$ cat src/rtl/divxx_pkg.sv
// divxx: shared types for the iterative fixed-point divider.
// State encoding and iteration-counter sizing.
package divxx_pkg;

  localparam int DIVXX_W = 18;
  localparam int CNT_W   = $clog2(2*DIVXX_W+1);

  typedef enum logic [1:0] {
    IDLE,
    PREP,
    RUN,
    FIX
  } state_e;

endpackage

$ cat src/rtl/divxx_step.sv
// divxx_step: one restoring shift-subtract iteration.
// Shifts a numerator bit into the partial remainder and trial-subtracts.
module divxx_step #(
  parameter int W = 18
) (
  input  logic [W-1:0] rem_i,
  input  logic         bit_i,
  input  logic [W-1:0] div_i,
  output logic [W-1:0] rem_o,
  output logic         q_o
);

  logic [W:0]   sh;
  logic [W+1:0] diff;
  logic         unused_hi;

  assign sh   = {rem_i, bit_i};
  assign diff = {1'b0, sh} - {2'b00, div_i};
  assign q_o  = ~diff[W+1];
  // a kept remainder is always below the divisor, so the top bits are dead
  assign rem_o = q_o ? diff[W-1:0] : sh[W-1:0];
  assign unused_hi = ^{diff[W], sh[W]};

endmodule

$ cat src/rtl/divxx_seq.sv
// divxx_seq: quotient = (r0 << shift) / r1 and remainder, one bit per clock.
// Fixed latency; results and flags are held until the next done.
module divxx_seq
  import divxx_pkg::*;
#(
  parameter int WORD_SIZE = DIVXX_W
) (
  input  logic                 clock,
  input  logic                 reset_n,
  input  logic                 start,
  input  logic [WORD_SIZE-1:0] r0,
  input  logic [WORD_SIZE-1:0] r1,
  input  logic [4:0]           shift,
  input  logic                 signx,
  input  logic                 signy,
  output logic                 busy,
  output logic                 done,
  output logic [WORD_SIZE-1:0] quot,
  output logic [WORD_SIZE-1:0] rem,
  output logic                 div_zero,
  output logic                 overflow
);

  localparam int W  = WORD_SIZE;
  localparam int NW = 2*W;
  localparam logic [CNT_W-1:0] LAST  = CNT_W'(NW-1);
  localparam logic [4:0]       SHMAX = 5'(W-1);
  localparam logic [NW-1:0]    HALF  = NW'(1) << (W-1);

  state_e           state_q, state_d;
  logic [CNT_W-1:0] cnt_q, cnt_d;
  logic [W-1:0]     a_q, a_d;
  logic [W-1:0]     b_q, b_d;
  logic [4:0]       sh_q, sh_d;
  logic             sx_q, sx_d;
  logic             sy_q, sy_d;
  logic [NW-1:0]    num_q, num_d;
  logic [W-1:0]     dv_q, dv_d;
  logic [W-1:0]     pr_q, pr_d;
  logic             xneg_q, xneg_d;
  logic             qneg_q, qneg_d;
  logic             sgn_q, sgn_d;
  logic             dz_q, dz_d;
  logic             busy_q, busy_d;
  logic             done_q, done_d;
  logic [W-1:0]     quot_q, quot_d;
  logic [W-1:0]     rem_q, rem_d;
  logic             dzo_q, dzo_d;
  logic             ovf_q, ovf_d;

  logic             xn, yn;
  logic [NW-1:0]    ext, sft;
  logic [4:0]       shv;
  logic [W-1:0]     st_rem;
  logic             st_q;

  divxx_step #(.W(W)) u_step (
    .rem_i (pr_q),
    .bit_i (num_q[NW-1]),
    .div_i (dv_q),
    .rem_o (st_rem),
    .q_o   (st_q)
  );

  always_comb begin
    state_d = state_q;
    cnt_d   = cnt_q;
    a_d     = a_q;
    b_d     = b_q;
    sh_d    = sh_q;
    sx_d    = sx_q;
    sy_d    = sy_q;
    num_d   = num_q;
    dv_d    = dv_q;
    pr_d    = pr_q;
    xneg_d  = xneg_q;
    qneg_d  = qneg_q;
    sgn_d   = sgn_q;
    dz_d    = dz_q;
    busy_d  = busy_q;
    done_d  = 1'b0;
    quot_d  = quot_q;
    rem_d   = rem_q;
    dzo_d   = dzo_q;
    ovf_d   = ovf_q;
    xn      = sx_q & a_q[W-1];
    yn      = sy_q & b_q[W-1];
    ext     = sx_q ? {{W{a_q[W-1]}}, a_q} : {{W{1'b0}}, a_q};
    shv     = (sh_q > SHMAX) ? SHMAX : sh_q;
    sft     = ext << shv;
    unique case (state_q)
      IDLE: begin
        if (start) begin
          a_d     = r0;
          b_d     = r1;
          sh_d    = shift;
          sx_d    = signx;
          sy_d    = signy;
          busy_d  = 1'b1;
          state_d = PREP;
        end
      end
      PREP: begin
        num_d   = xn ? -sft : sft;
        dv_d    = yn ? -b_q : b_q;
        pr_d    = '0;
        cnt_d   = '0;
        xneg_d  = xn;
        qneg_d  = xn ^ yn;
        sgn_d   = sx_q | sy_q;
        dz_d    = (b_q == '0);
        state_d = RUN;
      end
      RUN: begin
        // quotient bits fill the numerator register from the bottom
        num_d = {num_q[NW-2:0], st_q};
        pr_d  = st_rem;
        cnt_d = cnt_q + CNT_W'(1);
        if (cnt_q == LAST) state_d = FIX;
      end
      FIX: begin
        if (dz_q) begin
          if (!sgn_q)      quot_d = '1;
          else if (xneg_q) quot_d = {1'b1, {(W-1){1'b0}}};
          else             quot_d = {1'b0, {(W-1){1'b1}}};
          rem_d = a_q;
          ovf_d = 1'b0;
        end else begin
          quot_d = qneg_q ? -num_q[W-1:0] : num_q[W-1:0];
          rem_d  = xneg_q ? -pr_q : pr_q;
          if (!sgn_q)      ovf_d = |num_q[NW-1:W];
          else if (qneg_q) ovf_d = num_q > HALF;
          else             ovf_d = num_q >= HALF;
        end
        dzo_d   = dz_q;
        busy_d  = 1'b0;
        done_d  = 1'b1;
        state_d = IDLE;
      end
      default: state_d = IDLE;
    endcase
  end

  always_ff @(posedge clock or negedge reset_n) begin
    if (!reset_n) begin
      state_q <= IDLE;
      cnt_q   <= '0;
      a_q     <= '0;
      b_q     <= '0;
      sh_q    <= '0;
      sx_q    <= 1'b0;
      sy_q    <= 1'b0;
      num_q   <= '0;
      dv_q    <= '0;
      pr_q    <= '0;
      xneg_q  <= 1'b0;
      qneg_q  <= 1'b0;
      sgn_q   <= 1'b0;
      dz_q    <= 1'b0;
      busy_q  <= 1'b0;
      done_q  <= 1'b0;
      quot_q  <= '0;
      rem_q   <= '0;
      dzo_q   <= 1'b0;
      ovf_q   <= 1'b0;
    end else begin
      state_q <= state_d;
      cnt_q   <= cnt_d;
      a_q     <= a_d;
      b_q     <= b_d;
      sh_q    <= sh_d;
      sx_q    <= sx_d;
      sy_q    <= sy_d;
      num_q   <= num_d;
      dv_q    <= dv_d;
      pr_q    <= pr_d;
      xneg_q  <= xneg_d;
      qneg_q  <= qneg_d;
      sgn_q   <= sgn_d;
      dz_q    <= dz_d;
      busy_q  <= busy_d;
      done_q  <= done_d;
      quot_q  <= quot_d;
      rem_q   <= rem_d;
      dzo_q   <= dzo_d;
      ovf_q   <= ovf_d;
    end
  end

  assign busy     = busy_q;
  assign done     = done_q;
  assign quot     = quot_q;
  assign rem      = rem_q;
  assign div_zero = dzo_q;
  assign overflow = ovf_q;

endmodule

$ cat config.mk
export PLATFORM = ihp-sg13g2
export DESIGN_NAME = divxx_seq
export DESIGN_NICKNAME = d
export VERILOG_FILES = /design/src/rtl/divxx_pkg.sv /design/src/rtl/divxx_step.sv /design/src/rtl/divxx_seq.sv
export SDC_FILE = /design/constraint.sdc
export NUM_CORES = 1
export LEC_CHECK = 0
export ABC_AREA = 1
export BUFFER_PORTS_ARGS = -buffer_cell sg13g2_buf_2
export CORE_MARGIN = 24
export CORE_UTILIZATION = 58
export DETAILED_ROUTE_END_ITERATION = 12
export PLACE_DENSITY = 0.87
export SETUP_SLACK_MARGIN = 0.5
export SLEW_MARGIN = 30
export SYNTH_ARGS = -nofsm -noshare
export SYNTH_HDL_FRONTEND = slang
export SYNTH_SLANG_ARGS = --single-unit
$ cat constraint.sdc
create_clock -name clock -period 2.7 [get_ports clock]
set_input_delay 0.405 -clock clock [delete_from_list [all_inputs] [get_ports clock]]
set_output_delay 0.405 -clock clock [all_outputs]
set_load 0.01 [all_outputs]
---- Word level (Yosys, flattened, before mapping) ----
Index checks and enable logic that the tools add are counted.
cells by class
  $add $sub $neg .......................... 6
  $lt $le $gt $ge ......................... 3
  eq/ne operators ......................... 6
  shift operators ......................... 1
  muxes and demuxes ....................... 23
  bitwise logic cells ..................... 5
  reduce and logical (&&, ||, !) cells .... 8
operators with widths
  cell                                                                                    number
  18-bit 2-to-1 mux                                                                       8
  36-bit 2-to-1 mux                                                                       2
  36-bit case mux with 2 select lines                                                     1
  18-bit negator                                                                          3
  36-bit by 18-bit greater-or-equal comparator with 1-bit output (second input constant)  1
  36-bit by 18-bit greater-than comparator with 1-bit output (second input constant)      1
  36-bit negator                                                                          1
  18-bit case mux with 2 select lines                                                     1
  36-bit by 5-bit left shift with 36-bit output                                           1
  19-bit by 18-bit subtractor with 20-bit output                                          1
  18-bit zero test                                                                        1
  18-bit OR reduction                                                                     1
  6-bit case mux with 2 select lines                                                      1
  2-bit case mux with 4 select lines                                                      1
  6-bit by 1-bit adder with 6-bit output (second input constant)                          1
  6-bit equality test (second input constant)                                             1
  2-bit AND reduction                                                                     3
  5-bit greater-than comparator (second input constant)                                   1
  1-bit 2-to-1 mux                                                                        5
  5-bit 2-to-1 mux                                                                        1
  2-bit equality test (second input constant)                                             2
  2-bit 2-to-1 mux                                                                        2
  2-bit inequality test (second input constant)                                           2
  2-bit nonzero test                                                                      2
  other kinds (7)                                                                         8
storage, ports and cells
  flip-flop bits (word level) ............. 167
  input bits .............................. 46
  output and inout port bits .............. 40
  word-level logic and storage cells ...... 72

---- Logic depth before layout (Yosys ltp) ----
Gate-level depths: netlist (run 1).
  depth in word-level cells ............... 6
  depth in mapped cells ................... 27
  gate-level depth less buffers ........... 24

---- By module ----
A second synthesis (run 1) with hierarchy kept.
second synthesis, totals
  cells, all modules ...................... 1,356
  area, all modules ....................... 19,005.2 sq um
by module, submodules not included
  module      times used  cells an instance  area an instance (sq um)  sequential area each (sq um)
  divxx_seq   1           1,159              17,180.1                  8,181.1
  divxx_step  1           197                1,825.1                   0.0

---- Least setup slack after synthesis (run 1) ----
Ideal clock, no wire load.
  path type ............................... register to register
  from .................................... reg sh_q[3]
  to ...................................... reg num_q[33]
  library setup time ...................... 0.120 ns
  data arrival time ....................... 2.287 ns
  data required time ...................... 2.580 ns
  path slack .............................. 0.294 ns
  stages on the path, launching flop included .. 25
  path buffers ............................ 4
  clock period less this slack ............ 2.406 ns
  path through ............................ dfrbpq_1 > buf_16 > inv_8 > nand2_2 > nand2_2 > nand2_2 > buf_8 > buf_16 > nand2_2 > and2_1 > nand2_2 > nand3_1 > nand4_1 > nand4_1 > nor3_2 > nand4_1 > buf_4 > nor3_2 > nand4_1 > nor3_2 > nand2_2 > nor2_2 > nand3_1 > nand3_1 > nand2_2
on the way
  cells in the longest elaborated chain, start to end .. 6
RTL lines
  what                                               RTL line          source
  start, declared                                    divxx_seq.sv:34   logic [4:0] sh_q, sh_d;
  start signal, assigned                             divxx_seq.sv:150  sh_q <= '0;
  start signal, assigned                             divxx_seq.sv:171  sh_q <= sh_d;
  5-bit greater-than comparator                      divxx_seq.sv:89   shv = (sh_q > SHMAX) ? SHMAX : sh_q;
  5-bit 2-to-1 mux (*)                               divxx_seq.sv:89
  36-bit by 5-bit left shift with 36-bit output (*)  divxx_seq.sv:90   sft = ext << shv;
  36-bit negator                                     divxx_seq.sv:104  num_d = xn ? -sft : sft;
  36-bit 2-to-1 mux (*)                              divxx_seq.sv:104
  36-bit case mux with 2 select lines (*)            divxx_seq.sv:91   unique case (state_q)
  end signal, assigned                               divxx_seq.sv:174  num_q <= num_d;
  end, declared                                      divxx_seq.sv:37   logic [NW-1:0] num_q, num_d;
Mark *: on every way between the ends. The rest lies on a longest branch, timed or not.
A chain may end at the register's enable or synchronous reset.

---- Worst setup path after layout (run 1) ----
  from .................................... reg sh_q[1]
  to ...................................... reg num_q[34]
Same word-level chain as after synthesis.

==> flow_summary.json, run 1 <==
{
  "worst_path_most_repeated_cell": "buf_1",
  "syn_to_final_growth_pct": 37.0,
  "clock_path_buffers": 3,
  "cts.reportedPaths.clkPinSlew_ps": 30,
  "cts_buffers": 49,
  "nFillCells": 950,
  "diodes": 0,
  "fp-row-count": 46,
  "clockRootBuffer": "buf_8",
  "fin_nets": 1980,
  "fin_util_pct": 81.8,
  "cts_hold_buffers": 0,
  "skew_ps": 18.4,
  "dpl.hpwl_um": 31000,
  "setup_viol": 40,
  "totalWireLength_um": 70800,
  "crit_slowest_cell": "nand4_1",
  "nWellTaps": 0,
  "layout-drive-gt1-share_pct": 19.9,
  "multi_input_area_sq_um": 9380,
  "fin_cells": 1939,
  "status": "complete, but fails checks",
  "yosys_warnings": 1,
  "finalMaxSlewViolations": 0,
  "max_cap_viol_count": 0,
  "seq_area_sq_um": 8210,
  "ioPinCount": 86,
  "final_cell_mix": "467 x buf_1, 165 x o21ai_1, 154 x buf_2, 153 x dfrbpq_1, 117 x nand2_1",
  "coreArea_sq_um": 31000,
  "clock_latency_ps": 390,
  "die_area_sq_um": 51400,
  "clkSinkCount": 167,
  "worstMarginPinSlew_ps": 447,
  "mostFrequentLayoutCell": "buf_1",
  "hp-class": "in2reg",
  "final.setup.worst_slack_ps": -382,
  "die_w_um": 227,
  "start_util_pct": 59.7,
  "ant_nets": 0,
  "critPathMaxFanout": 8,
  "failed_checks": "fanout limit, setup timing",
  "hold_viol": 0,
  "grt_setup_unrepaired": "yes",
  "dr.pass1.iters": 7,
  "via_per_inst": 7.56,
  "ys_seq_area_share_pct": 44.2,
  "antenna_found_initial": 0,
  "synthesis.area_sq_um": 18500,
  "end_kind": "flip-flop",
  "avgSynthCellArea_sq_um": 14.0,
  "fmax_ghz": 0.324,
  "period_minus_slack_ps": 3080,
  "vias": 14700,
  "cts_tree": "done",
  "gpl.final_weighted_congestion": 0.529,
  "synth_area_leader_cell": "dfrbpq_1",
  "cp_slowest_stage_delay_ps": 220,
  "routedWlPerCell_um": 36.5,
  "synth_seq_cells": 167,
  "critPathKind": "reg2reg",
  "timing.hold.ws_ps": 196,
  "place.port_buffers": 85,
  "die_h_um": 227,
  "grt_pass1_wl_um": 81500,
  "worstPathArrival_ps": 3320,
  "synthCells": 1320,
  "drt_iter0_drc": 2286,
  "start_kind": "flip-flop",
  "grtUsageTotal_pct": 13.6,
  "drc": 0,
  "synth_nets": 1366,
  "post-place-cells": 1452,
  "period_share_pct": 114,
  "grt_max_degree": 17,
  "synthTopCellsByArea": "dfrbpq_1 44%, o21ai_1 8.1%, a21oi_1 6.8%",
  "critPathRequiredTime_ps": 2940,
  "htreeDepth": 5,
  "synth_top_cell_area_share_pct": 44.2,
  "synthDistinctLibCells": 33,
  "gr-total-overflow": 0,
  "drv_fanout": 1,
  "fin_tns_setup_ps": -6880,
  "slew_headroom_pct": 82.2,
  "grt_pass1_vias": 11600
}
## sequential cells by signal, indices dropped and copies added, names as in the netlist, 2 cells and up
| name | count |
|---|---|
| state_q | 2 |
| cnt_q | 6 |
| sh_q | 5 |
| b_q | 18 |
| dv_q | 18 |
| pr_q | 18 |
| quot | 18 |
| a_q | 18 |
| num_q | 36 |
| rem | 18 |
## path summary, 6_finish.rpt
path	from	depth (start not counted)	slack, ps	endpoint
worst max register to register	sh_q[1]$_DFFE_PN0P_	28	-380	num_q[34]$_DFFE_PN0P_
max in group asynchronous	reset_n	4	1490	dv_q[1]$_DFFE_PN0P_
min in group asynchronous	reset_n	1	320	num_q[19]$_DFFE_PN0P_
worst max-delay path	sh_q[1]$_DFFE_PN0P_	28	-380	num_q[34]$_DFFE_PN0P_
worst min-delay path	shift[0]	3	200	sh_q[0]$_DFFE_PN0P_
worst min register to register	b_q[2]$_DFFE_PN0P_	2	300	b_q[2]$_DFFE_PN0P_
## layer usage
metal / wire [um] / track usage (%) / up-vias
Metal3: 26100 / 19.4 / 2062
Metal2: 26500 / 32.8 / 6513
Metal4: 16700 / 3.99 / 296
Metal5: 1500 / 0.216 / -
Metal1: - / - / 5781
## cells by family after synthesis
group,Yosys count,synth area share [%]
compound gates,379,19.4
xor+xnor,96,7.52
flops,167,44.2
simple gates,455,20.0
buf+inv,211,7.79
mux,12,1.18
## through the flow
stage | instance area, sq um | worst slack (ps)
final | 25400 | -382
after global routing | 25400 | -464
after CTS | 23400 | 256
after detailed placement | 19600 | -72.0
after global placement | 19600 | 53.7
after floorplan | 18500 | 321
## cell usage after synthesis
cell	n
o21ai_1	165
mux2_1	12
inv_2	2
nor2_1	130
buf_8	1
a221oi_1	1
buf_16	2
nand2b_1	34
nor4_1	5
nand3b_1	2
xor2_1	26
a21oi_1	139
nand3_1	68
a22oi_1	68
or2_1	1
buf_4	4
nor2b_2	2
nor3_2	3
inv_1	128
xnor2_1	70
and2_1	9
nand4_1	13
a21o_1	6
buf_1	67
inv_8	1
and3_1	1
nor2b_1	5
nor2_2	3
nor3_1	8
nand2_1	158
nand2_2	13
buf_2	6
dfrbpq_1	167
## critical path: cells and delay by family, from the launching register on
kind	cells	cell delay (ps)
buf+inv	17	1480
simple gates	6	630
compound gates	5	630
flops	1	190
## what timing repair did
action                     in CTS  in global routing
hold endpoints to repair        0                  0
resized for setup              75                170
setup endpoints to repair      50                 60
gates cloned                    0                  0
setup buffers                 265                166
pin swaps                      40                 70
## final cells by class
type / count / area share [%]
clock inverter: 7 / 0.150
timing repair buffer: 643 / 21.6
inverter: 131 / 3.08
sequential: 167 / 32.3
clock buffer: 49 / 5.92
multi-input combinational: 942 / 37.0
Power of run 1 is left out: the tool's default activity adds up to more than one toggle a clock period on the data nets, which glitch-free logic cannot reach.
==> run 2, diff against run 1 <==
Settings changed: ABC_AREA 1 to 0, PLACE_DENSITY 0.87 to 0.86, TNS_END_PERCENT set to 5.
==> flow_summary.json, run 2 <==
{
  "fin_nets": 1716,
  "dr_wl_metal3_um": 22100,
  "cp_slowest_stage_delay_ps": 250,
  "die_h_um": 243,
  "pwr_density_cell_nw_per_um2": 665,
  "setup_viol": 0,
  "place.port_buffers": 85,
  "clkSinkCount": 167,
  "wl_metal4_um": 4140,
  "yosys_warnings": 1,
  "die_w_um": 243,
  "clock_latency_ps": 380,
  "fp-row-count": 51,
  "critPathKind": "reg2reg",
  "clockPowerShare_pct": 15.9,
  "synthTopCellsByArea": "dfrbpq_1 37%, mux2_1 10%, o21ai_1 7.1%",
  "die_area_sq_um": 59300,
  "skew_ps": 12.1,
  "mostFrequentLayoutCell": "buf_1",
  "r2r_start": "sh_q[1]$_DFFE_PN0P_",
  "nFillCells": 1807,
  "swShare_pct": 37.4,
  "totalWireLength_um": 49700,
  "coreArea_sq_um": 37700,
  "endpoint": "num_q[32]$_DFFE_PN0P_",
  "synthesis.area_sq_um": 22200,
  "status": "complete, but fails checks",
  "p_int_mw": 10.3,
  "period_share_pct": 87.3,
  "dpl.hpwl_um": 37300,
  "post-place-cells": 1582,
  "largest_reg_flops": 36,
  "path_cells": "nor2b_2 -> buf_4 -> buf_8 -> mux2_1 -> mux4_1 -> mux2_1 -> a21oi_1 -> nand3_1 -> a21oi_1 -> nand3_1 -> o21ai_1 -> xnor2_1 -> a221oi_1",
  "drc": 0,
  "critPathRequiredTime_ps": 2920,
  "ioPinCount": 86,
  "end_kind": "flip-flop",
  "clock_path_buffers": 3,
  "gpl.final_weighted_congestion": 0.525,
  "start_util_pct": 58.9,
  "diodes": 0,
  "period_minus_slack_ps": 2360,
  "final_cell_mix": "178 x buf_1, 173 x o21ai_1, 165 x dfrbpq_1, 149 x nand2_1, 123 x mux2_1",
  "placed_area_sq_um": 22900,
  "cts_buffers": 49,
  "p_switching_mw": 6.17,
  "synth_area_leader_cell": "dfrbpq_1",
  "r2r_cells": 13,
  "metal2_length_um": 23200,
  "cts_hold_buffers": 0,
  "synthCells": 1487,
  "grt_pass1_wl_um": 75200,
  "final.setup.worst_slack_ps": 343,
  "via_per_inst": 7.01,
  "drv_fanout": 1,
  "r2r_end": "num_q[32]$_DFFE_PN0P_",
  "hold_viol": 0,
  "synthDistinctLibCells": 36,
  "avgSynthCellArea_sq_um": 14.9,
  "grt_setup_unrepaired": "yes",
  "combinationalPowerShare_pct": 49.1,
  "grt_max_degree": 17,
  "ant_nets": 0,
  "worstPathArrival_ps": 2580,
  "regMostFlops": "num_q",
  "cts_tree": "done",
  "fin_area_sq_um": 24800,
  "max_cap_viol_count": 0,
  "synth_top_cell_area_share_pct": 36.9,
  "failed_checks": "fanout limit",
  "vdd_drop_max_v": 0.0179,
  "routedWlPerCell_um": 29.7,
  "dp_slack_ps": 94.6,
  "crit_slowest_cell": "mux4_1",
  "seq_area_sq_um": 8180,
  "yosysMostFrequentCell": "o21ai_1",
  "worstMarginPinSlew_ps": 332,
  "synth_seq_cells": 167,
  "slew_headroom_pct": 86.8,
  "dr.pass1.iters": 5,
  "synth_nets": 1533,
  "drt_iter0_drc": 950,
  "leakagePower_nw": 977,
  "fmax_ghz": 0.424,
  "nWellTaps": 0,
  "multi_input_area_sq_um": 12500,
  "r2r_slack_ps": 340,
  "gr-total-overflow": 0,
  "htreeDepth": 5,
  "start_kind": "flip-flop",
  "layout-drive-gt1-share_pct": 10.7,
  "antenna_found_initial": 0,
  "critPathMaxFanout": 6,
  "syn_to_final_growth_pct": 12.0,
  "vias": 11700,
  "ys.flop_type": "dfrbpq_1",
  "synth_common_cells": "173 x o21ai_1, 167 x dfrbpq_1, 149 x nand2_1",
  "share_seq_of_total_power_pct": 35.0,
  "fin_tns_setup_ps": 0,
  "hp-class": "in2reg",
  "grt_pass1_vias": 11200,
  "cts.reportedPaths.clkPinSlew_ps": 30,
  "fin_cells": 1675,
  "finalMaxSlewViolations": 0,
  "ys_seq_area_share_pct": 36.9,
  "clockRootBuffer": "buf_8",
  "grtUsageTotal_pct": 10.8,
  "crit_path_start": "sh_q[1]$_DFFE_PN0P_"
}
==> run 2: cell families after synthesis <==
group,count (synthesis),share of synthesized area [%]
buffers and inverters,210,7.17
xor gates and xnor gates,94,6.16
DFF,167,36.9
muxes,146,13.7
AOI/OAI and AO/OA,345,15.4
and+or+nand+nor,525,20.7
==> run 2: through the flow <==
stage	hold slack [ps]	util, %	total power, mW
finish	217	65.9	16.5
global route	167	65.9	17.4
CTS	193	65.3	16.2
detailed placement	278	60.7	13.3
global placement	273	60.7	13.0
floorplan	272	-	11.5
==> run 2: worst min-delay path by stage <==
stage                                endpoint  cells past startpoint  slack, ps                start
final                     a_q[16]$_DFFE_PN0P_                      2        220               r0[16]
after global routing       a_q[1]$_DFFE_PN0P_                      2        170                r0[1]
after CTS                 b_q[16]$_DFFE_PN0P_                      2        190               r1[16]
after detailed placement   rem[7]$_DFFE_PN0P_                      2        280   rem[7]$_DFFE_PN0P_
after global placement     rem[9]$_DFFE_PN0P_                      2        270   rem[9]$_DFFE_PN0P_
after floorplan           dv_q[7]$_DFFE_PN0P_                      2        270  dv_q[7]$_DFFE_PN0P_
==> run 2: layer usage <==
| metal | vias up | GRT usage [%] | part of all wire (%) |
|---|---|---|---|
| Metal5 | - | 0.147 | 0.58 |
| Metal4 | 14 | 0.928 | 8.3 |
| Metal3 | 655 | 17.3 | 44 |
| Metal2 | 5386 | 25.6 | 47 |
| Metal1 | 5683 | - | - |
==> run 2: final cells by class <==
type                    instances  area share, %
flip-flops and latches        167           33.0
clock inverters                 7          0.154
clock buffers                  49           6.06
repair buffers                284           9.31
inverters                      58           1.27
multi-input cells            1110           50.2
==> run 2: worst max-delay path, delay by kind of cell, from the launching register on <==
kind | cells | cell delay, ps
multiplexers | 3 | 630
XOR/XNOR | 1 | 100
buffers and inverters | 2 | 210
AND/OR/NAND/NOR | 3 | 440
AO/OA/AOI/OAI | 4 | 620
flip-flops | 1 | 200
==> run 2: what timing repair did <==
item / 4_1_cts / 5_1_grt
gates resized for setup: 19 / 10
pin swaps: 7 / 11
endpoints found under the setup margin: 37 / 59
setup buffers: 15 / 22
==> run 2: power by group through the flow <==
stage	combinational [mW]	sequential, mW	clock, mW
6_report	8.09	5.77	2.62
5_1_grt	8.74	5.88	2.75
2_1_floorplan	6.17	5.31	0
4_1_cts	7.78	5.74	2.62
3_5_place_dp	7.56	5.76	0
3_3_place_gp	7.33	5.71	0
(Power assumes the default switching activity.)
==> run 3, diff against run 2 <==
Settings changed: CORE_MARGIN 24 to 22.
==> flow_summary.json, run 3 (synthesis results as in run 2) <==
{
  "metal2_length_um": 22700,
  "clkSinkCount": 167,
  "start_util_pct": 58.9,
  "endpoint": "num_q[33]$_DFFE_PN0P_",
  "grt_pass1_wl_um": 76800,
  "worstPathArrival_ps": 2590,
  "pwr_density_cell_nw_per_um2": 667,
  "grtUsageTotal_pct": 11.2,
  "die_w_um": 239,
  "crit_slowest_cell": "mux2_2",
  "setup_viol": 0,
  "start_kind": "flip-flop",
  "hp-class": "in2reg",
  "place.port_buffers": 85,
  "layout-drive-gt1-share_pct": 12.0,
  "ioPinCount": 86,
  "vdd_drop_max_v": 0.0148,
  "cts.reportedPaths.clkPinSlew_ps": 30,
  "drc": 0,
  "r2r_end": "num_q[33]$_DFFE_PN0P_",
  "coreArea_sq_um": 37700,
  "cp_slowest_stage_delay_ps": 210,
  "fmax_ghz": 0.428,
  "crit_path_start": "sh_q[1]$_DFFE_PN0P_",
  "via_per_inst": 7.03,
  "multi_input_area_sq_um": 12500,
  "period_share_pct": 86.5,
  "mostFrequentLayoutCell": "buf_1",
  "largest_reg_flops": 36,
  "drv_fanout": 1,
  "clock_latency_ps": 370,
  "critPathRequiredTime_ps": 2950,
  "wl_metal4_um": 4140,
  "cp_top_family": "simple AND/OR/NAND/NOR gates",
  "hold_viol": 0,
  "worst-path-stages": 15,
  "nFillCells": 1758,
  "routedWlPerCell_um": 29.3,
  "drt_iter0_drc": 926,
  "regMostFlops": "num_q",
  "max_cap_viol_count": 0,
  "timing.hold.ws_ps": 223,
  "nWellTaps": 0,
  "dr.pass1.iters": 5,
  "dr_wl_metal3_um": 22400,
  "cts_tree": "done",
  "ant_nets": 0,
  "finalPower_mw": 16.7,
  "r2r_slack_ps": 360,
  "failed_checks": "fanout limit",
  "worstMarginPinSlew_ps": 427,
  "dpl.hpwl_um": 37400,
  "vias": 11800,
  "die_area_sq_um": 57400,
  "status": "complete, but fails checks",
  "slew_headroom_pct": 83.0,
  "r2r_start": "sh_q[1]$_DFFE_PN0P_",
  "cp.buffers_inverters": 4,
  "top_layer_used": "Metal5",
  "seq_area_sq_um": 8180,
  "totalWireLength_um": 49400,
  "cts_buffers": 49,
  "r2r_cells": 15,
  "finalMaxSlewViolations": 0,
  "grt_max_degree": 17,
  "path_cells": "nor2b_2 -> buf_2 -> buf_8 -> mux2_2 -> buf_1 -> mux4_1 -> a22oi_1 -> o21ai_1 -> nor4_2 -> nand4_1 -> buf_4 -> nor3_2 -> mux2_1 -> nand2b_1 -> a21o_1",
  "clockRootBuffer": "buf_8",
  "final_cell_mix": "175 x buf_1, 173 x o21ai_1, 166 x dfrbpq_1, 149 x nand2_1, 116 x mux2_1",
  "clock_path_buffers": 3,
  "fp-row-count": 51,
  "fin_nets": 1725,
  "diodes": 0,
  "syn_to_final_growth_pct": 12.8,
  "period_minus_slack_ps": 2340,
  "htreeDepth": 5,
  "antenna_found_initial": 0,
  "fin_tns_setup_ps": 0,
  "leakagePower_nw": 974,
  "die_h_um": 239,
  "end_kind": "flip-flop",
  "gpl.final_weighted_congestion": 0.552,
  "gr-total-overflow": 0,
  "grt_setup_unrepaired": "yes",
  "cts_hold_buffers": 0,
  "skew_ps": 9.04,
  "critPathMaxFanout": 6,
  "grt_pass1_vias": 11300,
  "critPathKind": "reg2reg"
}
run 3: cell count changes in the layout (fill, tap and decap cells not counted), sizes merged:
cell,delta
buf,+9
run 3: cell type report:
cell class / instances / share of cell area (%)
Clock inverter: 7 / 0.152
Timing Repair Buffer: 293 / 9.93
Multi-Input combinational cell: 1110 / 49.9
Inverter: 58 / 1.27
Clock buffer: 49 / 6.01
Sequential cell: 167 / 32.7
run 3: power by group:
group	internal (mW)	switching [mW]
clock network	1.76	0.821
logic	3.75	4.56
registers	4.92	0.856
run 3: worst reg2reg max path, delay by kind of cell, from the launching register on:
family,cells,stage delay (ps)
AND/OR/NAND/NOR,5,670
buffers and inverters,4,400
AO/OA/AOI/OAI,3,350
multiplexers,3,590
flip-flops,1,200
run 3: worst min path at each step:
stage / start / to / slack, ps / cells after the start
4_1_cts: r0[14] / a_q[14]$_DFFE_PN0P_ / 190 / 2
2_1_floorplan: dv_q[7]$_DFFE_PN0P_ / dv_q[7]$_DFFE_PN0P_ / 270 / 2
5_1_grt: r0[15] / a_q[15]$_DFFE_PN0P_ / 180 / 2
3_5_place_dp: rem[9]$_DFFE_PN0P_ / rem[9]$_DFFE_PN0P_ / 280 / 2
6_report: r0[14] / a_q[14]$_DFFE_PN0P_ / 220 / 2
3_3_place_gp: rem[4]$_DFFE_PN0P_ / rem[4]$_DFFE_PN0P_ / 270 / 2
run 3: stage by stage:
step	cells	cell area, sq um	worst slack [ps]	util [%]
floorplan	1487	22200	541	-
global placement	1578	22900	257	60.7
detailed placement	1578	22900	112	60.7
CTS	1668	24800	434	65.9
global route	1684	25000	262	66.4
finish	1684	25000	365	66.4
run 3: layer usage:
| layer | global-route usage [%] | vias to the layer above |
|---|---|---|
| Metal1 | - | 5706 |
| Metal2 | 26.9 | 5441 |
| Metal3 | 18.0 | 675 |
| Metal4 | 0.813 | 21 |
| Metal5 | 0 | - |
run 3: timing repair:
action / in CTS / in global routing
setup buffers: 34 / 16
resized for setup: 31 / 13
pin swaps: 15 / 16
endpoints found under the setup margin: 36 / 53
